`config.mk`:
```
export PLATFORM = ihp-sg13g2
export DESIGN_NAME = out_port_arbiter
export DESIGN_NICKNAME = d
export VERILOG_FILES = /design/src/rtl/out_port_arbiter.sv
export SDC_FILE = /design/constraint.sdc
export NUM_CORES = 1
export LEC_CHECK = 0
export ABC_AREA = 1
export BUFFER_PORTS_ARGS = -buffer_cell sg13g2_buf_2
export CAP_MARGIN = 40
export CORE_MARGIN = 20
export CORE_UTILIZATION = 43
export CTS_CLUSTER_SIZE = 7
export DETAILED_ROUTE_END_ITERATION = 10
export GPL_TIMING_DRIVEN = 0
export PLACE_DENSITY = 0.73
export RECOVER_POWER = 100
export SLEW_MARGIN = 20
export SYNTH_ARGS = -nofsm -noshare
export SYNTH_HDL_FRONTEND = slang
export SYNTH_SLANG_ARGS = --single-unit
```
`constraint.sdc`:
```
create_clock -name clk -period 4.9 [get_ports clk]
set_input_delay 1.47 -clock clk [delete_from_list [all_inputs] [get_ports clk]]
set_output_delay 1.47 -clock clk [all_outputs]
set_load 0.01 [all_outputs]
```
`src/rtl/out_port_arbiter.sv`:
```
// Wormhole output-port arbiter: round-robin among head flits in IDLE, then locks
// onto the winning input until its tail flit is forwarded.
module out_port_arbiter #(
    parameter int flit_width = 12,
    parameter int cnt_width  = 8
) (
    input  logic                  clk,
    input  logic                  reset_n,
    input  logic [flit_width-1:0] flit1,
    input  logic [flit_width-1:0] flit2,
    input  logic [flit_width-1:0] flit3,
    input  logic [flit_width-1:0] flit4,
    input  logic [3:0]            valid,
    input  logic                  out_ready,
    output logic [1:0]            select,
    output logic [3:0]            grant,
    output logic                  out_valid,
    output logic                  err,
    output logic [cnt_width-1:0]  pkt_count
);

    typedef enum logic {IDLE, LOCK} state_e;

    localparam logic [cnt_width-1:0] CntOne = 1;

    state_e               state_q, state_d;
    logic [1:0]           owner_q, owner_d;
    logic [1:0]           ptr_q, ptr_d;
    logic                 err_q, err_d;
    logic [cnt_width-1:0] cnt_q, cnt_d;

    logic [1:0] flitType [4];
    logic [3:0] eligible;
    logic [1:0] cand;
    logic       candFound;
    logic       xfer;
    logic [1:0] selType;

    assign flitType[0] = flit1[flit_width-1 -: 2];
    assign flitType[1] = flit2[flit_width-1 -: 2];
    assign flitType[2] = flit3[flit_width-1 -: 2];
    assign flitType[3] = flit4[flit_width-1 -: 2];

    // Bit 0 of the type field marks a packet start (head or head+tail).
    always_comb begin
        for (int i = 0; i < 4; i++) begin
            eligible[i] = valid[i] & flitType[i][0];
        end
    end

    // Scan downward so the offset closest to ptr wins.
    always_comb begin
        cand      = ptr_q;
        candFound = 1'b0;
        for (int k = 3; k >= 0; k--) begin
            if (eligible[ptr_q + 2'(k)]) begin
                cand      = ptr_q + 2'(k);
                candFound = 1'b1;
            end
        end
    end

    always_comb begin
        select    = 2'd0;
        out_valid = 1'b0;
        if (reset_n) begin
            if (state_q == IDLE) begin
                select    = candFound ? cand : ptr_q;
                out_valid = candFound;
            end else begin
                select    = owner_q;
                out_valid = valid[owner_q];
            end
        end
    end

    assign xfer    = out_valid & out_ready;
    assign grant   = xfer ? (4'b0001 << select) : 4'b0000;
    assign selType = flitType[select];

    always_comb begin
        state_d = state_q;
        owner_d = owner_q;
        ptr_d   = ptr_q;
        err_d   = err_q;
        cnt_d   = cnt_q;
        if (xfer) begin
            if (state_q == IDLE) begin
                if (selType == 2'b11) begin
                    ptr_d = select + 2'd1;
                    cnt_d = cnt_q + CntOne;
                end else begin
                    state_d = LOCK;
                    owner_d = select;
                end
            end else begin
                // A new head arriving inside a locked packet is a protocol error.
                if (selType[0]) begin
                    err_d = 1'b1;
                end
                if (selType[1]) begin
                    state_d = IDLE;
                    ptr_d   = owner_q + 2'd1;
                    cnt_d   = cnt_q + CntOne;
                end
            end
        end
    end

    always_ff @(posedge clk) begin
        if (!reset_n) begin
            state_q <= IDLE;
            owner_q <= 2'd0;
            ptr_q   <= 2'd0;
            err_q   <= 1'b0;
            cnt_q   <= '0;
        end else begin
            state_q <= state_d;
            owner_q <= owner_d;
            ptr_q   <= ptr_d;
            err_q   <= err_d;
            cnt_q   <= cnt_d;
        end
    end

    assign err       = err_q;
    assign pkt_count = cnt_q;

endmodule

```
# Word-level counts from Yosys, hierarchy flattened
# Index checks and enable logic that the tools add are counted.
[word_totals] out_inout_bits=16 word_cells=68 regBits=14 in_bits=55
[op_classes] eq_ne=2 mux=36 n_lt_le_gt_ge=6 n_reduce_logical=4 shift=1 bitwise_logic=8 addsub=6
[op_table] cell="2-to-1 mux 2 bit" count=12
[op_table] cell="2-to-1 mux 8 bit" count=3
[op_table] cell="less-than comparator 2 x 3 -> 1 bit (second input constant)" count=5
[op_table] cell="2-to-1 mux 1 bit" count=14
[op_table] cell="binary-select mux 1 bit (select 2 bit)" count=5
[op_table] cell="AND reduction 3 bit" count=3
[op_table] cell="adder 8 x 1 -> 8 bit (second input constant)" count=1
[op_table] cell="adder 2 x 1 -> 2 bit (second input constant)" count=3
[op_table] cell="bitwise AND 1 bit" count=5
[op_table] cell="adder 2 bit (second input constant)" count=2
[op_table] cell="binary-select mux 2 bit (select 2 bit)" count=1
[op_table] cell="2-to-1 mux 4 bit" count=1
[op_table] cell="<< shifter 1 x 2 -> 4 bit (first input constant)" count=1
[op_table] cell="greater-or-equal comparator 3 bit (second input constant)" count=1
[op_table] cell="inverter 2 -> 3 bit" count=1
[op_table] cell="equality test 2 bit (second input constant)" count=1
[op_table] cell="!= test 2 x 1 -> 1 bit (second input constant)" count=1
[op_table] cell="inverter 1 bit" count=2
[op_table] cell="nonzero test 2 bit" count=1

# Logic depth before layout (Yosys ltp)
# Gate-level depths: netlist of run 1.
[logic_depth] ltp_word=17 ltp_mapped=21 mapped_depth_nobuf=19

# Least setup slack after synthesis of run 1
# No wires, ideal clock.
[synth_timing] path_type="input to output" startpoint="in flit2[10]" endpoint="out grant[1]" required_time_ns=3.430 path_stages=11 arrival_time_ns=2.293 path_slack_ns=1.137 n_path_buf=0 cell_sequence="nand2_1 -> nand2_1 -> nand2_2 -> nand2_1 -> nor2b_2 -> nand2_1 -> nand2_1 -> nand3_1 -> nand2_2 -> nand2_2 -> nor3_1"
[synth_between] elab_chain_cells=12 word_cells_on_any_way=25 cone_classes="shift (1); mux (22); bitwise (2)"
[synth_rtl] element="start: declaration" line="10" source="input logic [flit_width-1:0] flit2,"
[synth_rtl] element="bitwise AND 1 bit *" line="47" source="eligible[i] = valid[i] & flitType[i][0];"
[synth_rtl] element="binary-select mux 1 bit (select 2 bit)" line="56" source="if (eligible[ptr_q + 2'(k)]) begin"
[synth_rtl] element="2-to-1 mux 1 bit (not written as such)" line="56"
[synth_rtl] element="2-to-1 mux 2 bit or 2-to-1 mux 1 bit (tied branches) (4 in series)" line="56"
[synth_rtl] element="2-to-1 mux 2 bit" line="68" source="select = candFound ? cand : ptr_q;"
[synth_rtl] element="2-to-1 mux 2 bit" line="67" source="if (state_q == IDLE) begin"
[synth_rtl] element="2-to-1 mux 2 bit" line="66" source="if (reset_n) begin"
[synth_rtl] element="<< shifter 1 x 2 -> 4 bit" line="78" source="assign grant = xfer ? (4'b0001 << select) : 4'b0000;"
[synth_rtl] element="2-to-1 mux 4 bit *" line="78"
[synth_rtl] element="end: declaration" line="16" source="output logic [3:0] grant,"
# Mark *: on every way between the ends. The rest lies on a longest branch, timed or not. The select of a mux whose other input is x is not followed.

# Worst setup path in the final report of run 1
[layout_timing] startpoint="in flit2[10]" endpoint="out grant[0]"
# The elaborated chain is that of the path after synthesis.

==> impl_metrics.env, run 1 <==
export IMPL_io_buffers=30
export IMPL_hpwlAfterDp_mm=3.700
export IMPL_leakagePower_nw=144.9
export IMPL_fin_nets=302
export IMPL_first_pass_iters=4
export IMPL_coreArea_um2=4997
export IMPL_die_h_um=114.1
export IMPL_cts_tree="built"
export IMPL_startpoint_type="primary input"
export IMPL_antenna_found_initial=0
export IMPL_period_share=0.8601
export IMPL_cts_inserted_buffers=3
export IMPL_hold_viol=0
export IMPL_end_kind="output pin"
export IMPL_cp_max_fo=6
export IMPL_drive_above_1_share=0.1918
export IMPL_postCtsSetupRepairBufs=0
export IMPL_synth_avg_cell_area_um2=12.22
export IMPL_ios=71
export IMPL_synthTopCellsByArea="dfrbpq_1 (29%), nand2_1 (12%), nand2_2 (9.2%)"
export IMPL_worstSetupPathType="primary input to output pin"
export IMPL_finalMaxSlewViolations=0
export IMPL_clk_pin_slew_ns=0.05
export IMPL_clock_latency_ns=0.17
export IMPL_synth_cell_type_count=28
export IMPL_yosysWarnings=1
export IMPL_yosysTopAreaCellShare=0.2908
export IMPL_hold_ws_ns=0.3051
export IMPL_taps=0
export IMPL_holdBufCountCts=0
export IMPL_drt_total_wl_mm=4.398
export IMPL_power_density_nw_per_um2=112.2
export IMPL_route_detailed_drc=0
export IMPL_drtAntennaViolNets=0
export IMPL_finalPower_w=0.0003085
export IMPL_drtIter0Drc=77
export IMPL_fillCellCount=330
export IMPL_grt_first_pass_wirelength_mm=7.459
export IMPL_root_buffer="buf_4"
export IMPL_fin_crit_ns=4.215
export IMPL_fmax_ghz=0.2373
export IMPL_antenna_cells=0
export IMPL_syn_inst=193
export IMPL_synth_most_common_cell="nand2_1"
export IMPL_finalSetupTns_ns=0
export IMPL_rsz0062_at_grt="no"
export IMPL_grt_max_degree=9
export IMPL_grt_pass1_vias=1252
export IMPL_cts_resized=0
export IMPL_setup_viol=0
export IMPL_grt_use_total=0.05089
export IMPL_wl_per_cell_um=17.95
export IMPL_cp_required_ns=3.43
export IMPL_gp_congestion=0.4763
export IMPL_area_growth_pct=16.54
export IMPL_cts_sinks=14
export IMPL_drv_cap=0
export IMPL_tightest_slew_ns=0.2342
export IMPL_ys_seq_elements=14
export IMPL_num_vias=1273
export IMPL_syn_area_um2=2359
export IMPL_clock_path_buffers=2
export IMPL_final_core_util=0.5501
export IMPL_die_width_um=114.1
export IMPL_cts_htree_levels=1
export IMPL_synth_flop_cell="dfrbpq_1"
export IMPL_fin_worst_skew_ns=0.003095
export IMPL_ir_drop_uv=737.7
export IMPL_drv_fanout=0
export IMPL_arrival_ns=2.74
export IMPL_synth_top_area_cell="dfrbpq_1"
export IMPL_yosys_top_cells_count="nand2_1 (38), nand2_2 (20), inv_1 (19)"
export IMPL_grt_overflow_total=0
export IMPL_viasPerCell=5.196
export IMPL_start_util=0.4720
export IMPL_ys_seq_area_frac=0.2908
export IMPL_dieArea_um2=13010
export IMPL_status="finished clean"
export IMPL_worstHoldPathType="flip-flop to flip-flop"
export IMPL_rows=18
export IMPL_relSlewSlack=0.9066
## logic make-up after synthesis
family                 share of synthesized area
AND/OR/NAND/NOR                           0.5023
buffers and inverters                     0.1000
AO/OA/AOI/OAI                            0.05922
flip-flops                                0.2908
XOR/XNOR                                 0.03692
multiplexers                            0.007692
other                                   0.003077
## placed cells by master (no fill, tap or decap), drive strengths merged
cell type | netlist | final
a21oi | 8 | 8
a221oi | 1 | 1
a22oi | 1 | 1
and3 | 1 | 1
buf | 5 | 42
dfrbpq | 14 | 14
dlygate4sd2 | 0 | 2
inv | 22 | 22
mux2 | 1 | 1
nand2 | 58 | 58
nand2b | 6 | 6
nand3 | 17 | 17
nand4 | 10 | 10
nor2 | 17 | 17
nor2b | 11 | 11
nor3 | 10 | 10
o21ai | 4 | 4
tiehi | 1 | 14
xnor2 | 6 | 6
## sequential cells by signal, indices dropped and copies added (netlist names)
signal and flops:
state_q 1, ptr_q 2, err 1, pkt_count 8, owner_q 2
## final timing paths
| path | startpoint | to | slack, ns | cells past startpoint |
|---|---|---|---|---|
| setup / recovery | flit2[10] | grant[0] | 0.69 | 13 |
| hold / removal | err | err | 0.31 | 2 |
| setup reg to reg | ptr_q[0] | ptr_q[0] | 2.42 | 20 |
| hold reg to reg | err | err | 0.31 | 2 |
## through the flow
stage	setup WS, ns	cells	area, um^2
after global placement	0.8877	236	2725
after detailed placement	0.8823	242	2769
final	0.6853	245	2749
after global routing	0.4998	245	2749
after floorplan	1.137	206	2453
after CTS	0.8783	245	2812
## per-layer routing
metal / vias up / wire, um / track usage
Metal5: - / 0 / 0
Metal3: 27 / 1706 / 0.06985
Metal2: 520 / 2571 / 0.1432
Metal1: 726 / - / -
Metal4: 0 / 121 / 0
## worst max-delay path, stage by stage
cell and delay [ns]:
buf_1 0.08, nand2_1 0.10, nand2_1 0.05, nand2_1 0.08, nand2_1 0.07, nor2b_1 0.13, nand3_1 0.10, nand3_1 0.07
nand2_1 0.16, nand2_1 0.12, inv_1 0.09, nor3_1 0.09, buf_1 0.12
## final cells by class
| class | count | area (um^2) | area share |
|---|---|---|---|
| sequential | 14 | 685.8 | 0.2495 |
| buffer | 5 | 96.16 | 0.03498 |
| clock buffer | 3 | 43.55 | 0.01584 |
| tie | 14 | 101.6 | 0.03696 |
| inverter | 22 | 134.3 | 0.04884 |
| timing repair buffer | 36 | 288.5 | 0.1050 |
| multi-input combinational | 151 | 1399 | 0.5089 |
## where the power goes
| part | internal [W] | switching [W] |
|---|---|---|
| sequential | 0.000163 | 0.00000452 |
| clock | 0.0000226 | 0.0000228 |
| combinational | 0.0000392 | 0.0000558 |
| total | 0.000225 | 0.0000832 |
Power figures use the tool's default switching activity.
==> run 2: changes to the inputs <==
--- a/config.mk
+++ b/config.mk
@@ -6,14 +6,13 @@
 export NUM_CORES = 1
 export LEC_CHECK = 0
 export ABC_AREA = 1
-export BUFFER_PORTS_ARGS = -buffer_cell sg13g2_buf_2
 export CAP_MARGIN = 40
 export CORE_MARGIN = 20
 export CORE_UTILIZATION = 43
 export CTS_CLUSTER_SIZE = 7
 export DETAILED_ROUTE_END_ITERATION = 10
+export DONT_BUFFER_PORTS = 1
 export GPL_TIMING_DRIVEN = 0
-export PLACE_DENSITY = 0.73
 export RECOVER_POWER = 100
 export SLEW_MARGIN = 20
 export SYNTH_ARGS = -nofsm -noshare
==> impl_metrics.env, run 2 (synthesized netlist as in run 1, its figures left out) <==
export IMPL_setup_viol=0
export IMPL_intPower_w=0.0002201
export IMPL_drv_cap=0
export IMPL_crit_family="simple AND/OR/NAND/NOR gates"
export IMPL_rows=18
export IMPL_worstHoldPathType="flip-flop to flip-flop"
export IMPL_min_from="err"
export IMPL_drtIter0Drc=36
export IMPL_antenna_found_initial=0
export IMPL_holdPathStages=2
export IMPL_r2r_setup_slack_ns=2.38
export IMPL_hold_viol=0
export IMPL_leakagePower_nw=163.2
export IMPL_drt_total_wl_mm=4.416
export IMPL_ios=71
export IMPL_relSlewSlack=0.8816
export IMPL_grt_use_total=0.05089
export IMPL_clock_path_buffers=2
export IMPL_path_common_cell="nand2_1"
export IMPL_grt_overflow_total=0
export IMPL_dieArea_um2=13010
export IMPL_worstSetupPathType="primary input to output pin"
export IMPL_first_pass_iters=4
export IMPL_p_clk_frac=0.150
export IMPL_start_util=0.4720
export IMPL_min_to="err"
export IMPL_finalSetupTns_ns=0
export IMPL_final_common_cell="nand2_1"
export IMPL_cts_htree_levels=1
export IMPL_grt_max_degree=9
export IMPL_path_cells="nand2_1 > nand2_1 > nand2_1 > nand2_1 > nor2b_1 > nand3_1 > nand3_1 > nand2_1 > nand2_1 > inv_1 > nor3_1"
export IMPL_cts_sinks=14
export IMPL_grt_first_pass_wirelength_mm=7.495
export IMPL_rr_worst_depth=21
export IMPL_drive_above_1_share=0.1442
export IMPL_gp_congestion=0.4846
export IMPL_viasPerCell=5.805
export IMPL_cp_num_buf_inv=1
export IMPL_end_kind="output pin"
export IMPL_taps=0
export IMPL_cts_resized=0
export IMPL_largest_register_ff_count=8
export IMPL_io_buffers=0
export IMPL_dpl_worst_slack_ns=0.8963
export IMPL_finalMaxSlewViolations=0
export IMPL_holdBufCountCts=0
export IMPL_hpwlAfterDp_mm=3.702
export IMPL_drv_fanout=0
export IMPL_ir_drop_uv=1670
export IMPL_grt_pass1_vias=1272
export IMPL_power_density_nw_per_um2=120.4
export IMPL_coreArea_um2=4997
export IMPL_antenna_cells=0
export IMPL_die_width_um=114.1
export IMPL_arrival_ns=2.63
export IMPL_period_share=0.8370
export IMPL_area_growth_pct=6.077
export IMPL_clk_pin_slew_ns=0.05
export IMPL_cts_inserted_buffers=3
export IMPL_cp_required_ns=3.43
export IMPL_fin_nets=272
export IMPL_clock_latency_ns=0.17
export IMPL_fmax_ghz=0.2438
export IMPL_final_core_util=0.5007
export IMPL_die_h_um=114.1
export IMPL_layout_cells_most_common_list="nand2_1 (45), inv_1 (20), nand3_1 (17)"
export IMPL_route_detailed_drc=0
export IMPL_fillCellCount=321
export IMPL_fin_worst_skew_ns=0.003658
export IMPL_tightest_slew_ns=0.2970
export IMPL_startpoint_type="primary input"
export IMPL_r2r_end="pkt_count[7]"
export IMPL_fin_ws_ns=0.7985
export IMPL_critPathSlowestCell="nor3_1"
export IMPL_drtAntennaViolNets=0
export IMPL_swShare=0.2691
export IMPL_cts_tree="built"
export IMPL_status="finished clean"
export IMPL_power_frac_comb=0.288
export IMPL_reg2reg_from="ptr_q[0]"
export IMPL_postCtsSetupRepairBufs=0
export IMPL_rsz0062_at_grt="no"
export IMPL_worst_path_largest_cell_delay_ns=0.18
export IMPL_p_seq_frac=0.562
export IMPL_wl_per_cell_um=20.54
export IMPL_num_vias=1248
export IMPL_cp_max_fo=6
export IMPL_fin_crit_ns=4.101
export IMPL_p_switching_w=0.00008110
export IMPL_root_buffer="buf_4"
run 2: worst max path at each step:
stage               from  endpoint  slack [ns]  depth (start not counted)
6_report       flit2[10]  grant[0]        0.80                         11
5_1_grt        flit2[10]  grant[0]        0.61                         11
4_1_cts        flit2[10]  grant[1]        0.88                          8
3_5_place_dp   flit2[10]  grant[1]        0.90                          8
3_3_place_gp   flit2[10]  grant[0]        0.89                          8
2_1_floorplan  flit2[10]  grant[1]        1.14                         11
run 2: routing by layer:
layer,GRT usage,routed length [um],vias to the layer above
Metal5,0,0,-
Metal4,0,73,0
Metal3,0.07496,1743,20
Metal2,0.1364,2600,561
Metal1,-,-,667
run 2: metrics by stage:
step | instance area (um^2) | hold slack, ns | total power (W) | cells
after floorplan | 2453 | 0.2990 | 0.0002434 | 206
after global placement | 2453 | 0.3274 | 0.0002568 | 206
after detailed placement | 2497 | 0.3368 | 0.0002616 | 212
after CTS | 2540 | 0.3508 | 0.0003069 | 215
after global routing | 2502 | 0.3742 | 0.0003186 | 215
final | 2502 | 0.3385 | 0.0003013 | 215
run 2: power by group through the flow:
stage | combinational, W | clock (W) | sequential [W]
2_1_floorplan | 0.0000735 | 0 | 0.000170
3_3_place_gp | 0.0000851 | 0 | 0.000172
3_5_place_dp | 0.0000898 | 0 | 0.000172
4_1_cts | 0.0000903 | 0.0000472 | 0.000169
5_1_grt | 0.0000973 | 0.0000513 | 0.000170
6_report | 0.0000869 | 0.0000452 | 0.000169
run 2: tightest hold or removal path: cells and delay by family (launching register included):
family | cells | cell delay, ns
flip-flops | 1 | 0.21
AO/OA/AOI/OAI | 1 | 0.06
buffers and inverters | 1 | 0.04
run 2: layout make-up:
cell class	instances	area, um^2	area share
Inverter	22	134.3	0.05366
Tie cell	14	101.6	0.04061
Sequential cell	14	685.8	0.2741
Buffer	5	96.16	0.03843
Clock buffer	3	43.55	0.01740
Timing Repair Buffer	6	43.55	0.01740
Multi-Input combinational cell	151	1397	0.5584
==> run 3: changes to the inputs <==
==> constraint.sdc (replaced) <==
create_clock -name clk -period 3.7 [get_ports clk]
set_input_delay 1.11 -clock clk [delete_from_list [all_inputs] [get_ports clk]]
set_output_delay 1.11 -clock clk [all_outputs]
set_load 0.01 [all_outputs]
==> impl_metrics.env, run 3 (synthesized netlist as in run 1, its figures left out) <==
export IMPL_status="finished clean"
export IMPL_cts_tree="built"
export IMPL_min_to="err"
export IMPL_cp_num_buf_inv=1
export IMPL_grt_max_degree=9
export IMPL_p_switching_w=0.0001084
export IMPL_r2r_setup_slack_ns=1.23
export IMPL_finalSetupTns_ns=0
export IMPL_reg2reg_from="ptr_q[0]"
export IMPL_cts_resized=0
export IMPL_clock_path_buffers=2
export IMPL_power_frac_comb=0.289
export IMPL_startpoint_type="primary input"
export IMPL_die_width_um=114.1
export IMPL_fin_worst_skew_ns=0.004344
export IMPL_num_vias=1247
export IMPL_wl_per_cell_um=20.56
export IMPL_taps=0
export IMPL_postCtsSetupRepairBufs=0
export IMPL_fmax_ghz=0.2985
export IMPL_fin_nets=272
export IMPL_viasPerCell=5.800
export IMPL_intPower_w=0.0002917
export IMPL_p_clk_frac=0.152
export IMPL_hold_ws_ns=0.3390
export IMPL_rr_worst_depth=21
export IMPL_antenna_cells=0
export IMPL_grt_first_pass_wirelength_mm=7.495
export IMPL_coreArea_um2=4997
export IMPL_p_seq_frac=0.560
export IMPL_dieArea_um2=13010
export IMPL_dp_cells=212
export IMPL_r2r_end="pkt_count[7]"
export IMPL_start_util=0.4720
export IMPL_setup_viol=0
export IMPL_holdPathStages=2
export IMPL_drv_fanout=0
export IMPL_holdBufCountCts=0
export IMPL_rows=18
export IMPL_cp_required_ns=2.59
export IMPL_fin_crit_ns=3.350
export IMPL_dpl_cell_area_um2=2497
export IMPL_rsz0062_at_grt="no"
export IMPL_grt_pass1_vias=1272
export IMPL_fin_area_um2=2508
export IMPL_die_h_um=114.1
export IMPL_multiInputGateArea_um2=1397
export IMPL_worstSetupPathType="primary input to output pin"
export IMPL_crit_family="simple AND/OR/NAND/NOR gates"
export IMPL_leakagePower_nw=163.6
export IMPL_cts_sinks=14
export IMPL_clock_latency_ns=0.17
export IMPL_arrival_ns=2.24
export IMPL_root_buffer="buf_4"
export IMPL_period_share=0.9055
export IMPL_path_common_cell="nand2_1"
export IMPL_gp_congestion=0.4846
export IMPL_area_growth_pct=6.308
export IMPL_ios=71
export IMPL_cts_inserted_buffers=3
export IMPL_hold_viol=0
export IMPL_largest_register_ff_count=8
export IMPL_final_cells=215
export IMPL_clk_pin_slew_ns=0.05
export IMPL_critPathSlowestCell="nand2_1"
export IMPL_drtIter0Drc=42
export IMPL_worst_path_largest_cell_delay_ns=0.30
export IMPL_hpwlAfterDp_mm=3.702
export IMPL_drv_cap=0
export IMPL_drtAntennaViolNets=0
export IMPL_final_seq_area_um2=685.8
export IMPL_io_buffers=0
export IMPL_antenna_found_initial=0
export IMPL_ir_drop_uv=2169
export IMPL_route_detailed_drc=0
export IMPL_relSlewSlack=0.8815
export IMPL_layout_cells_most_common_list="nand2_1 (45), inv_1 (19), nand3_1 (17)"
export IMPL_tightest_slew_ns=0.2972
export IMPL_swShare=0.2707
export IMPL_fillCellCount=319
export IMPL_drt_total_wl_mm=4.420
export IMPL_final_core_util=0.5018
export IMPL_cts_htree_levels=1
export IMPL_min_from="err"
export IMPL_grt_overflow_total=0
export IMPL_end_kind="output pin"
export IMPL_worstHoldPathType="flip-flop to flip-flop"
export IMPL_finalMaxSlewViolations=0
export IMPL_cp_max_fo=8
export IMPL_grt_use_total=0.05089
export IMPL_path_cells="nand2_1 > nand2_1 > nand2_1 > nand2_1 > inv_1 > a221oi_1 > nand2_1 > nor3_1"
export IMPL_final_common_cell="nand2_1"
export IMPL_first_pass_iters=4
export IMPL_power_density_nw_per_um2=159.6
export IMPL_drive_above_1_share=0.1535
run 3: changes by cell type in the layout (fill, tap and decap cells not counted), sizes merged:
cell	change
buf	+1
dlygate4sd2	-1
run 3: final cells by class:
type / instances / share of cell area
Buffer: 5 / 0.03835
Tie cell: 14 / 0.04052
Clock buffer: 3 / 0.01737
Inverter: 22 / 0.05572
Timing Repair Buffer: 6 / 0.01737
Sequential cell: 14 / 0.2735
Multi-Input combinational cell: 151 / 0.5572
run 3: power groups by stage:
stage / Sequential (W) / Combinational, W / Clock, W
global placement: 0.000227 / 0.000113 / 0
detailed placement: 0.000228 / 0.000119 / 0
floorplan: 0.000225 / 0.0000974 / 0
finish: 0.000224 / 0.000116 / 0.0000607
CTS: 0.000224 / 0.000120 / 0.0000625
global route: 0.000225 / 0.000130 / 0.0000679
run 3: worst register-to-register path, delay by kind of cell, from the launching register on:
family,cells,stage delay (ns)
simple gates,15,1.29
buf+inv,6,0.84
flops,1,0.22
run 3: metal layers:
metal	part of all wire	track usage	vias to the layer above	wire length [um]
Metal2	0.58	0.1364	550	2558
Metal1	-	-	665	-
Metal5	0	0	-	0
Metal4	0.024	0	0	105
Metal3	0.40	0.07496	32	1755
run 3: worst max path at each step:
stage                     startpoint        to  slack (ns)  cells past startpoint
after floorplan            flit2[10]  grant[1]        0.66                     11
after global placement     flit2[10]  grant[0]        0.41                      8
after detailed placement   flit2[10]  grant[1]        0.42                      8
after CTS                  flit2[10]  grant[1]        0.40                      8
after global routing       flit2[10]  grant[1]        0.18                     11
final                      flit2[10]  grant[1]        0.35                      8
run 3: per-stage QoR:
| stage | power (W) | setup slack, ns |
|---|---|---|
| floorplan | 0.0003223 | 0.6573 |
| global placement | 0.0003400 | 0.4121 |
| detailed placement | 0.0003465 | 0.4163 |
| CTS | 0.0004065 | 0.3981 |
| global route | 0.0004225 | 0.1770 |
| finish | 0.0004002 | 0.3498 |
